`src/rtl/ex_mem_skid.sv`:
```
// EX->MEM pipeline register with an optional skid entry (enable with EX_MEM_SKID_EN).
// Without the macro it is a single-entry register whose in_ready looks through out_ready.
module ex_mem_skid #(
  parameter int DATA_W     = 32,
  parameter int REG_ADDR_W = 5,
  parameter int MEMOP_W    = 4
) (
  input  logic                  clk,
  input  logic                  rst,
  input  logic                  rdy,
  input  logic                  flush,
  input  logic                  in_valid,
  output logic                  in_ready,
  input  logic [DATA_W-1:0]     in_rd_data,
  input  logic [REG_ADDR_W-1:0] in_rd_addr,
  input  logic                  in_rd_enable,
  input  logic [MEMOP_W-1:0]    in_mem_op,
  input  logic [DATA_W-1:0]     in_mem_addr,
  output logic                  out_valid,
  input  logic                  out_ready,
  output logic [DATA_W-1:0]     out_rd_data,
  output logic [REG_ADDR_W-1:0] out_rd_addr,
  output logic                  out_rd_enable,
  output logic [MEMOP_W-1:0]    out_mem_op,
  output logic [DATA_W-1:0]     out_mem_addr,
  output logic [1:0]            count
);

  typedef struct packed {
    logic [DATA_W-1:0]     rd_data;
    logic [REG_ADDR_W-1:0] rd_addr;
    logic                  rd_enable;
    logic [MEMOP_W-1:0]    mem_op;
    logic [DATA_W-1:0]     mem_addr;
  } entry_t;

  // Encoding doubles as the occupancy count.
  typedef enum logic [1:0] {S_EMPTY = 2'd0, S_ONE = 2'd1, S_TWO = 2'd2} state_e;

  state_e state_q, state_d;
  entry_t main_q, main_d;
  entry_t in_ent;
  logic   in_xfer, out_xfer;

`ifdef EX_MEM_SKID_EN
  entry_t skid_q, skid_d;
  assign in_ready = rdy & (state_q != S_TWO);
`else
  assign in_ready = rdy & ((state_q == S_EMPTY) | out_ready);
`endif

  assign out_valid = rdy & (state_q != S_EMPTY);
  assign in_xfer   = in_valid & in_ready;
  assign out_xfer  = out_valid & out_ready;
  assign count     = state_q;

  assign in_ent = '{rd_data:   in_rd_data,
                    rd_addr:   in_rd_addr,
                    rd_enable: in_rd_enable,
                    mem_op:    in_mem_op,
                    mem_addr:  in_mem_addr};

  // rdy=0 needs no explicit hold: both transfer strobes already include rdy.
  always_comb begin
    state_d = state_q;
    main_d  = main_q;
`ifdef EX_MEM_SKID_EN
    skid_d  = skid_q;
`endif
    if (flush) begin
      state_d = S_EMPTY;
    end else begin
      case (state_q)
        S_EMPTY: begin
          if (in_xfer) begin
            state_d = S_ONE;
            main_d  = in_ent;
          end
        end
        S_ONE: begin
`ifdef EX_MEM_SKID_EN
          if (in_xfer && out_xfer) begin
            main_d = in_ent;
          end else if (in_xfer) begin
            state_d = S_TWO;
            skid_d  = in_ent;
          end else if (out_xfer) begin
            state_d = S_EMPTY;
          end
`else
          // in_xfer implies out_xfer here, since in_ready follows out_ready.
          if (in_xfer) begin
            main_d = in_ent;
          end else if (out_xfer) begin
            state_d = S_EMPTY;
          end
`endif
        end
`ifdef EX_MEM_SKID_EN
        S_TWO: begin
          if (out_xfer) begin
            state_d = S_ONE;
            main_d  = skid_q;
          end
        end
`endif
        default: state_d = S_EMPTY;
      endcase
    end
  end

  always_ff @(posedge clk) begin
    if (rst) begin
      state_q <= S_EMPTY;
      main_q  <= '0;
`ifdef EX_MEM_SKID_EN
      skid_q  <= '0;
`endif
    end else begin
      state_q <= state_d;
      main_q  <= main_d;
`ifdef EX_MEM_SKID_EN
      skid_q  <= skid_d;
`endif
    end
  end

  assign out_rd_data   = main_q.rd_data;
  assign out_rd_addr   = main_q.rd_addr;
  assign out_rd_enable = main_q.rd_enable & (main_q.rd_addr != '0);
  assign out_mem_op    = main_q.mem_op;
  assign out_mem_addr  = main_q.mem_addr;

endmodule

```
`config.mk`:
```
export PLATFORM = ihp-sg13g2
export DESIGN_NAME = ex_mem_skid
export DESIGN_NICKNAME = d
export VERILOG_FILES = /design/src/rtl/ex_mem_skid.sv
export SDC_FILE = /design/constraint.sdc
export NUM_CORES = 1
export LEC_CHECK = 0
export BUFFER_PORTS_ARGS = -buffer_cell sg13g2_buf_2
export CAP_MARGIN = 20
export CORE_MARGIN = 35
export CORE_UTILIZATION = 52
export CTS_CLUSTER_DIAMETER = 120
export DETAILED_ROUTE_END_ITERATION = 8
export GPL_TIMING_DRIVEN = 0
export PLACE_DENSITY_LB_ADDON = 0.15
export REMOVE_ABC_BUFFERS = 1
export SETUP_SLACK_MARGIN = 0.1
export SYNTH_ARGS = -nofsm -noshare
export SYNTH_HDL_FRONTEND = slang
export SYNTH_SLANG_ARGS = --single-unit
```
`constraint.sdc`:
```
create_clock -name clk -period 1.1 [get_ports clk]
set_input_delay 0.11 -clock clk [delete_from_list [all_inputs] [get_ports clk]]
set_output_delay 0.11 -clock clk [all_outputs]
set_load 0.05 [all_outputs]
```
==> results of run 1 <==
==> critical path: stages (launching register included) <==
cell and delay, ps:
dfrbpq_2 190, nor4_2 150, nand2b_1 80, and2_1 90
buf_8 90
==> layout make-up <==
class / instances / area share
tie cells: 76 / 0.0567
clock buffers: 17 / 0.0403
repair buffers: 210 / 0.233
multi-input cells: 232 / 0.288
inverters: 1 / 0.000559
clock inverters: 5 / 0.00280
flip-flops and latches: 75 / 0.378
==> state kept, by name, indices dropped and copies added, names as in the netlist <==
signal / flops
count: 1
main_q: 1
out_mem_addr: 32
out_mem_op: 4
out_rd_addr: 5
out_rd_data: 32
==> per-stage QoR <==
stage | std cells | instance area [um^2]
after floorplan | 384 | 7020
after global placement | 540 | 8440
after detailed placement | 580 | 8730
after CTS | 607 | 9510
after global routing | 616 | 9730
final | 616 | 9730
==> per-layer routing <==
layer,up-vias,track usage,wire length [um]
Metal1,1627,-,-
Metal5,-,0,0
Metal3,26,0.0950,7240
Metal2,1279,0.168,10300
Metal4,0,0,76
==> kinds of logic after synthesis <==
kind of cell	share of synthesized area
AOI/OAI and AO/OA	0.00144
buffers and inverters	0.138
and+or+nand+nor	0.190
DFF	0.489
other	0.00193
muxes	0.180
==> placed cells by master, fill, tap and decap left out, drive strengths merged <==
| master | instances |
|---|---|
| buf | 223 |
| nor2b | 148 |
| tiehi | 75 |
| dfrbpq | 75 |
| mux2 | 74 |
| inv | 6 |
| dlygate4sd3 | 4 |
| and2 | 3 |
| nand2b | 2 |
| nor4 | 1 |
| and4 | 1 |
| nand2 | 1 |
| a22oi | 1 |
| nor3 | 1 |
| tielo | 1 |
==> power groups by stage <==
stage	clock [mW]	combinational, mW	sequential [mW]
after CTS	1.87	0.721	3.83
after global placement	0	0.677	3.86
after floorplan	0	0.277	4.01
final	1.83	0.750	3.83
after global routing	1.96	0.801	3.84
after detailed placement	0	0.670	3.87
==> how the worst min path moves through the flow <==
stage	cells after the start	slack, ps	end	startpoint
2_1_floorplan	1	170	count[0]	flush
3_5_place_dp	2	250	count[0]	flush
5_1_grt	3	5	out_mem_op[3]	in_mem_op[3]
6_report	3	30	out_rd_data[15]	in_rd_data[15]
3_3_place_gp	2	240	count[0]	flush
4_1_cts	3	20	out_mem_addr[9]	in_mem_addr[9]
==> repair_timing <==
item | CTS | global route
hold buffers | 2 | 2
resized for setup | 46 | 15
setup endpoints to repair | 75 | 24
pin swaps | 2 | 1
endpoints found under the hold margin | 1 | 2
setup buffers | 3 | 7
==> impl_metrics.tcl, run 1 <==
set metrics [dict create \
    tritoncts "done" \
    ios 158 \
    die_w_um 190 \
    crit_start "out_rd_addr[2]" \
    synth_largest_area_cell "dfrbpq_1" \
    cts_buffers 17 \
    internal_power_mw 5.29 \
    numPortBuffers 156 \
    drv_slew 0 \
    syn_avg_cell_area_um2 18.3 \
    num_vias 2932 \
    slew_headroom 0.925 \
    cts_root_buffer "buf_4" \
    routedWlPerCell_um 28.6 \
    core_area_mm2 0.0141 \
    worstPathArrival_ps 930 \
    cp-end-kind "output port" \
    syn_to_final_growth_pct 29.5 \
    setup_viol 0 \
    power_mw 6.41 \
    irDropWorstVdd_mv 10.1 \
    path_class "flop to output port" \
    nFillCells 651 \
    hold_violations 0 \
    nNetsFinal 693 \
    cp_max_fo 2 \
    synth-seq-cells 75 \
    pwr-share-comb 0.117 \
    rr_startpoint "count[0]" \
    fin_skew_ps 5.29 \
    antenna_cells 0 \
    dr.pass1.iters 4 \
    netlist.area_leader.share 0.489 \
    synth_ff_type "dfrbpq_1" \
    worst_hold_slack_ps 32.0 \
    ys_seq_area_frac 0.489 \
    fin_crit_sh 0.943 \
    dpl.hpwl_mm 14.3 \
    p_leak_nw 350 \
    tightest_slew_ps 189 \
    start_kind "flop" \
    num_rows 31 \
    rsz0062_at_grt "yes" \
    ff2ff_setup_slack_ps 80 \
    synthCells 410 \
    seqCellArea_mm2 0.00368 \
    clkPwrFrac 0.285 \
    failed_checks "fanout limit" \
    start_util 0.534 \
    grt_max_degree 17 \
    drv_cap 0 \
    critical_path_required_ps 990 \
    clkLatencyLatePin_ps 330 \
    clock.fmax_ghz 0.964 \
    hold_path.class "input port to flop" \
    drive_gt1_frac 0.325 \
    multi_input_area_mm2 0.00280 \
    yosysWarningCount 1 \
    grt_use_total 0.0638 \
    rr_endpoint "out_rd_data[18]" \
    die_area_mm2 0.0362 \
    avgViaCountPerCell 4.76 \
    drt_iter0_markers 93 \
    wirelength_mm 17.6 \
    htreeDepth 4 \
    ant_nets 0 \
    status "complete, but fails checks" \
    max-clock-path-buffers 2 \
    grt-ovfl-total 0 \
    final_core_util 0.692 \
    grt_pass1_vias 3164 \
    dp_slack_ps -540 \
    fin_ws_ps 63.0 \
    yosys-top-cells-area "dfrbpq_1 (49%), nor2b_1 (18%), mux2_1 (17%)" \
    yosysMostFrequentCell "nor2b_1" \
    synthesis.area_mm2 0.00752 \
    synth_cell_types 18 \
    taps 0 \
    path_clk_slew_ps 30 \
    cts_sinks 75 \
    drv_fanout 1 \
    setup_tns_ps 0 \
    grt_pass1_wl_mm 24.9 \
    cp-endpoint "out_rd_enable" \
    reg2regPathDepth 7 \
    ys_top_cells_by_count "nor2b_1 (148), buf_1 (88), dfrbpq_1 (75)" \
    drc 0 \
    routabilityCongestion 0.552 \
    antenna_found_initial 0 \
    finalCriticalPeriod_ps 1040 \
    power_frac_seq 0.598 \
    swShare 0.175 \
    netSwitchingPower_mw 1.12 \
    fp.dieH_um 190 \
    cellPowerDensity_mw_per_mm2 659 \
]
No activity file was read; power rests on OpenSTA's default activity.
==> run 2, diff against run 1 <==
--- a/config.mk
+++ b/config.mk
@@ -7,8 +7,10 @@
 export LEC_CHECK = 0
 export BUFFER_PORTS_ARGS = -buffer_cell sg13g2_buf_2
 export CAP_MARGIN = 20
+export CELL_PAD_IN_SITES_DETAIL_PLACEMENT = 0
+export CELL_PAD_IN_SITES_GLOBAL_PLACEMENT = 1
 export CORE_MARGIN = 35
-export CORE_UTILIZATION = 52
+export CORE_UTILIZATION = 41
 export CTS_CLUSTER_DIAMETER = 120
 export DETAILED_ROUTE_END_ITERATION = 8
 export GPL_TIMING_DRIVEN = 0
==> run 2 against run 1 <==
The run still ends with fanout limit unresolved. Register-to-register slack gained 40 ps. Fmax grew 1.0%. Count of clock-buffer cells in the layout is the same. Clock skew shrank 2.8 ps. Flip-flop and latch count is the same. Critical path depth is the same. Routed wire length shrank 1.8%. Hold slack is essentially flat. Total power is essentially flat. Critical path type unchanged. Critical endpoint unchanged.
==> impl_metrics.tcl, run 2 (synthesis gave the netlist of run 1 again) <==
set metrics [dict create \
    setup_tns_ps 0 \
    num_vias 2838 \
    tightest_slew_ps 191 \
    path_clk_slew_ps 30 \
    design_area_mm2 0.00967 \
    fin_skew_ps 2.53 \
    syn_to_final_growth_pct 28.6 \
    drive_gt1_frac 0.321 \
    path_buf_inv 1 \
    grt-ovfl-total 0 \
    cts_sinks 75 \
    slew_headroom 0.924 \
    layout_common_cells "buf_2 (155), nor2b_1 (148), tiehi (75)" \
    num_rows 35 \
    final_core_util 0.542 \
    drv_cap 0 \
    hold_path.class "input port to flop" \
    core_area_mm2 0.0178 \
    tritoncts "done" \
    avgViaCountPerCell 4.64 \
    start_kind "flop" \
    wirelength_mm 17.3 \
    routabilityCongestion 0.556 \
    multi_input_area_mm2 0.00280 \
    max_stage_delay_ps 190 \
    die_area_mm2 0.0422 \
    ios 158 \
    layout_commonest_cell "buf_2" \
    drv_fanout 1 \
    htreeDepth 4 \
    cp_max_fo 2 \
    crit_path_cell_trace "nor4_2 -> nand2b_1 -> and2_1 -> buf_8" \
    place_area_mm2 0.00873 \
    grt_pass1_wl_mm 24.6 \
    cellPowerDensity_mw_per_mm2 664 \
    layoutNonFillerInstCount 611 \
    status "complete, but fails checks" \
    p_leak_nw 573 \
    clkLatencyLatePin_ps 330 \
    seqCellArea_mm2 0.00368 \
    cp-end-kind "output port" \
    path_class "flop to output port" \
    dr.pass1.iters 4 \
    setup_viol 0 \
    nFillCells 1016 \
    worstPathArrival_ps 920 \
    finalCriticalPeriod_ps 1030 \
    cts_buffers 17 \
    routedWlPerCell_um 28.3 \
    fin_crit_sh 0.933 \
    rsz0062_at_grt "yes" \
    drt_iter0_markers 68 \
    ant_nets 0 \
    clock.fmax_ghz 0.974 \
    worst_hold_slack_ps 31.6 \
    die_w_um 205 \
    numPortBuffers 156 \
    antenna_found_initial 0 \
    drc 0 \
    grt_max_degree 17 \
    start_util 0.421 \
    place_inst 581 \
    hold_violations 0 \
    cts_root_buffer "buf_4" \
    antenna_cells 0 \
    fp.dieH_um 205 \
    grt_use_total 0.0548 \
    drv_slew 0 \
    nNetsFinal 688 \
    max-clock-path-buffers 2 \
    critical_path_required_ps 990 \
    crit_family "simple AND/OR/NAND/NOR gates" \
    taps 0 \
    irDropWorstVdd_mv 5.00 \
    grt_pass1_vias 3193 \
    slowest_stage "dfrbpq_2" \
    dpl.hpwl_mm 14.5 \
    failed_checks "fanout limit" \
]
## run 2: repair_timing
item | CTS | global route
hold buffers | 2 | 0
cloned | 0 | 0
pin swaps | 2 | 1
endpoints found under the hold margin | 1 | 0
setup buffers | 4 | 2
gates resized for setup | 46 | 11
endpoints found under the setup margin | 74 | 28
## run 2: metal layers
| metal | up-vias | GRT usage | wire, um | part of all wire |
|---|---|---|---|---|
| Metal1 | 1620 | - | - | - |
| Metal3 | 18 | 0.0902 | 7900 | 0.46 |
| Metal2 | 1200 | 0.133 | 9320 | 0.54 |
| Metal5 | - | 0 | 0 | 0 |
| Metal4 | 0 | 0 | 66 | 0.0038 |
## run 2: where the power goes
group	internal (mW)	switching (mW)
logic	0.366	0.368
registers	3.80	0.0255
clock network	1.11	0.744
total	5.28	1.14
## run 2: layout make-up
type | count | share of cell area
Inverter | 1 | 0.000563
Clock inverter | 5 | 0.00282
Multi-Input combinational cell | 232 | 0.290
Clock buffer | 17 | 0.0405
Tie cell | 76 | 0.0571
Sequential cell | 75 | 0.381
Timing Repair Buffer | 205 | 0.228
## run 2: path summary, 6_finish.rpt
check,start,cells after the start,to,slack [ps]
max,out_rd_addr[0],4,out_rd_enable,70
min reg2reg,out_mem_addr[27],2,out_mem_addr[27],380
min,in_mem_addr[5],3,out_mem_addr[5],30
max reg2reg,count[0],7,out_rd_data[0],120
## run 2: tightest hold or removal path, stage by stage
cell     delay, ps
buf_2           50
nor2b_1         60
mux2_1         100
## run 2: through the flow
step | total power [mW] | worst slack [ps]
after floorplan | 4.28 | -1000
after global placement | 4.55 | -1450
after detailed placement | 4.54 | -517
after CTS | 6.46 | 56.1
after global routing | 6.64 | -8.70
final | 6.42 | 73.7
==> run 3, diff against run 2 <==
--- a/config.mk
+++ b/config.mk
@@ -11,12 +11,14 @@
 export CELL_PAD_IN_SITES_GLOBAL_PLACEMENT = 1
 export CORE_MARGIN = 35
 export CORE_UTILIZATION = 41
+export CTS_BUF_LIST = sg13g2_buf_2 sg13g2_buf_4 sg13g2_buf_8
 export CTS_CLUSTER_DIAMETER = 120
 export DETAILED_ROUTE_END_ITERATION = 8
 export GPL_TIMING_DRIVEN = 0
 export PLACE_DENSITY_LB_ADDON = 0.15
 export REMOVE_ABC_BUFFERS = 1
 export SETUP_SLACK_MARGIN = 0.1
+export SKIP_LAST_GASP = 1
 export SYNTH_ARGS = -nofsm -noshare
 export SYNTH_HDL_FRONTEND = slang
 export SYNTH_SLANG_ARGS = --single-unit
==> run 3 against run 2 <==
The run still ends with fanout limit unresolved. Die area did not move. Sequential share of layout area rose by 0.093 points. Count of clock-buffer cells in the layout did not move. Combinational power fell by 0.5%. Non-clock buffer count did not move. Utilization fell by 0.13 points. Fmax rose by 0.30%. Clock power barely moved. Flip-flop and latch count did not move. Design area fell by 0.24%. Critical path depth did not move. Largest power group unchanged.
==> impl_metrics.tcl, run 3 (synthesis gave the netlist of run 1 again) <==
set metrics [dict create \
    clock.fmax_ghz 0.977 \
    grt_pass1_vias 3193 \
    setup_viol 0 \
    antenna_found_initial 0 \
    place_area_mm2 0.00873 \
    slew_headroom 0.924 \
    clkPwrFrac 0.289 \
    drv_cap 0 \
    critical_path_required_ps 990 \
    netSwitchingPower_mw 1.14 \
    drive_gt1_frac 0.319 \
    drc 0 \
    hold_path.class "input port to flop" \
    numPortBuffers 156 \
    failed_checks "fanout limit" \
    drv_fanout 1 \
    start_kind "flop" \
    pwr-share-comb 0.114 \
    grt_max_degree 17 \
    layoutNonFillerInstCount 611 \
    ios 158 \
    cts_sinks 75 \
    crit_path_cell_trace "nor4_2 -> nand2b_1 -> and2_1 -> buf_8" \
    num_rows 35 \
    slowest_stage "dfrbpq_2" \
    place_inst 581 \
    drv_slew 0 \
    cts_root_buffer "buf_4" \
    nNetsFinal 688 \
    multi_input_area_mm2 0.00280 \
    irDropWorstVdd_mv 5.00 \
    status "complete, but fails checks" \
    path_class "flop to output port" \
    htreeDepth 4 \
    fp.dieH_um 205 \
    syn_to_final_growth_pct 28.3 \
    routabilityCongestion 0.556 \
    cellPowerDensity_mw_per_mm2 665 \
    cp_max_fo 2 \
    layout_common_cells "buf_2 (154), nor2b_1 (148), tiehi (75)" \
    antenna_cells 0 \
    ant_nets 0 \
    finalCriticalPeriod_ps 1020 \
    seqCellArea_mm2 0.00368 \
    fin_skew_ps 2.64 \
    die_area_mm2 0.0422 \
    power_frac_seq 0.597 \
    dp_slack_ps -517 \
    die_w_um 205 \
    hold_violations 0 \
    grt-ovfl-total 0 \
    num_vias 2838 \
    cp-end-kind "output port" \
    taps 0 \
    final_core_util 0.540 \
    tightest_slew_ps 191 \
    grt_use_total 0.0548 \
    drt_iter0_markers 65 \
    path_buf_inv 1 \
    dpl.hpwl_mm 14.5 \
    routedWlPerCell_um 28.3 \
    clkLatencyLatePin_ps 330 \
    internal_power_mw 5.28 \
    swShare 0.177 \
    fin_crit_sh 0.930 \
    dr.pass1.iters 4 \
    rsz0062_at_grt "yes" \
    grt_pass1_wl_mm 24.6 \
    fin_ws_ps 76.8 \
    core_area_mm2 0.0178 \
    wirelength_mm 17.3 \
    tritoncts "done" \
    max_stage_delay_ps 190 \
    design_area_mm2 0.00964 \
    p_leak_nw 573 \
    crit_family "simple AND/OR/NAND/NOR gates" \
    start_util 0.421 \
    max-clock-path-buffers 2 \
    cts_buffers 17 \
    worstPathArrival_ps 910 \
    nFillCells 1021 \
    layout_commonest_cell "buf_2" \
    avgViaCountPerCell 4.64 \
    path_clk_slew_ps 30 \
]
[run 3: cell type report]
class                   count  area share
repair buffers            205       0.226
tie cells                  76      0.0572
clock buffers              17      0.0406
inverters                   1    0.000565
flip-flops and latches     75       0.382
clock inverters             5     0.00282
multi-input cells         232       0.291
[run 3: tightest hold or removal path: cells and delay by family]
kind / cells / cell delay, ps
AND/OR/NAND/NOR: 1 / 60
buffers and inverters: 1 / 50
multiplexers: 1 / 100
[run 3: what timing repair did]
item / 4_1_cts / 5_1_grt
setup buffers: 4 / 2
pin swaps: 2 / 1
setup endpoints to repair: 74 / 28
hold buffers: 2 / 0
hold endpoints to repair: 1 / 0
gates resized for setup: 46 / 9
[run 3: worst paths after layout]
path	to	depth (start not counted)	from	slack (ps)
max	out_rd_enable	4	out_rd_addr[0]	80
min	out_mem_addr[5]	3	in_mem_addr[5]	30
max reg2reg	out_rd_data[0]	7	count[0]	120
min reg2reg	out_mem_addr[27]	2	out_mem_addr[27]	380
[run 3: per-layer routing]
layer | routed length [um] | vias to the layer above | share of wire | GRT usage
Metal1 | - | 1620 | - | -
Metal3 | 7890 | 20 | 0.46 | 0.0902
Metal2 | 9300 | 1198 | 0.54 | 0.133
Metal4 | 71 | 0 | 0.0041 | 0
Metal5 | 0 | - | 0 | 0
[run 3: power by group through the flow]
stage / combinational (mW) / sequential, mW / clock (mW)
6_report: 0.730 / 3.83 / 1.85
5_1_grt: 0.788 / 3.83 / 2.01
4_1_cts: 0.722 / 3.83 / 1.91
3_5_place_dp: 0.673 / 3.87 / 0
3_3_place_gp: 0.686 / 3.87 / 0
2_1_floorplan: 0.277 / 4.01 / 0
[run 3: through the flow]
| step | TNS (ps) | power (mW) | hold WS, ps |
|---|---|---|---|
| floorplan | -71700 | 4.28 | 168 |
| finish | 0 | 6.41 | 31.5 |
| global placement | -103440 | 4.55 | 238 |
| detailed placement | -19270 | 4.54 | 241 |
| CTS | 0 | 6.46 | 15.8 |
| global route | -8.70 | 6.63 | -1.05 |
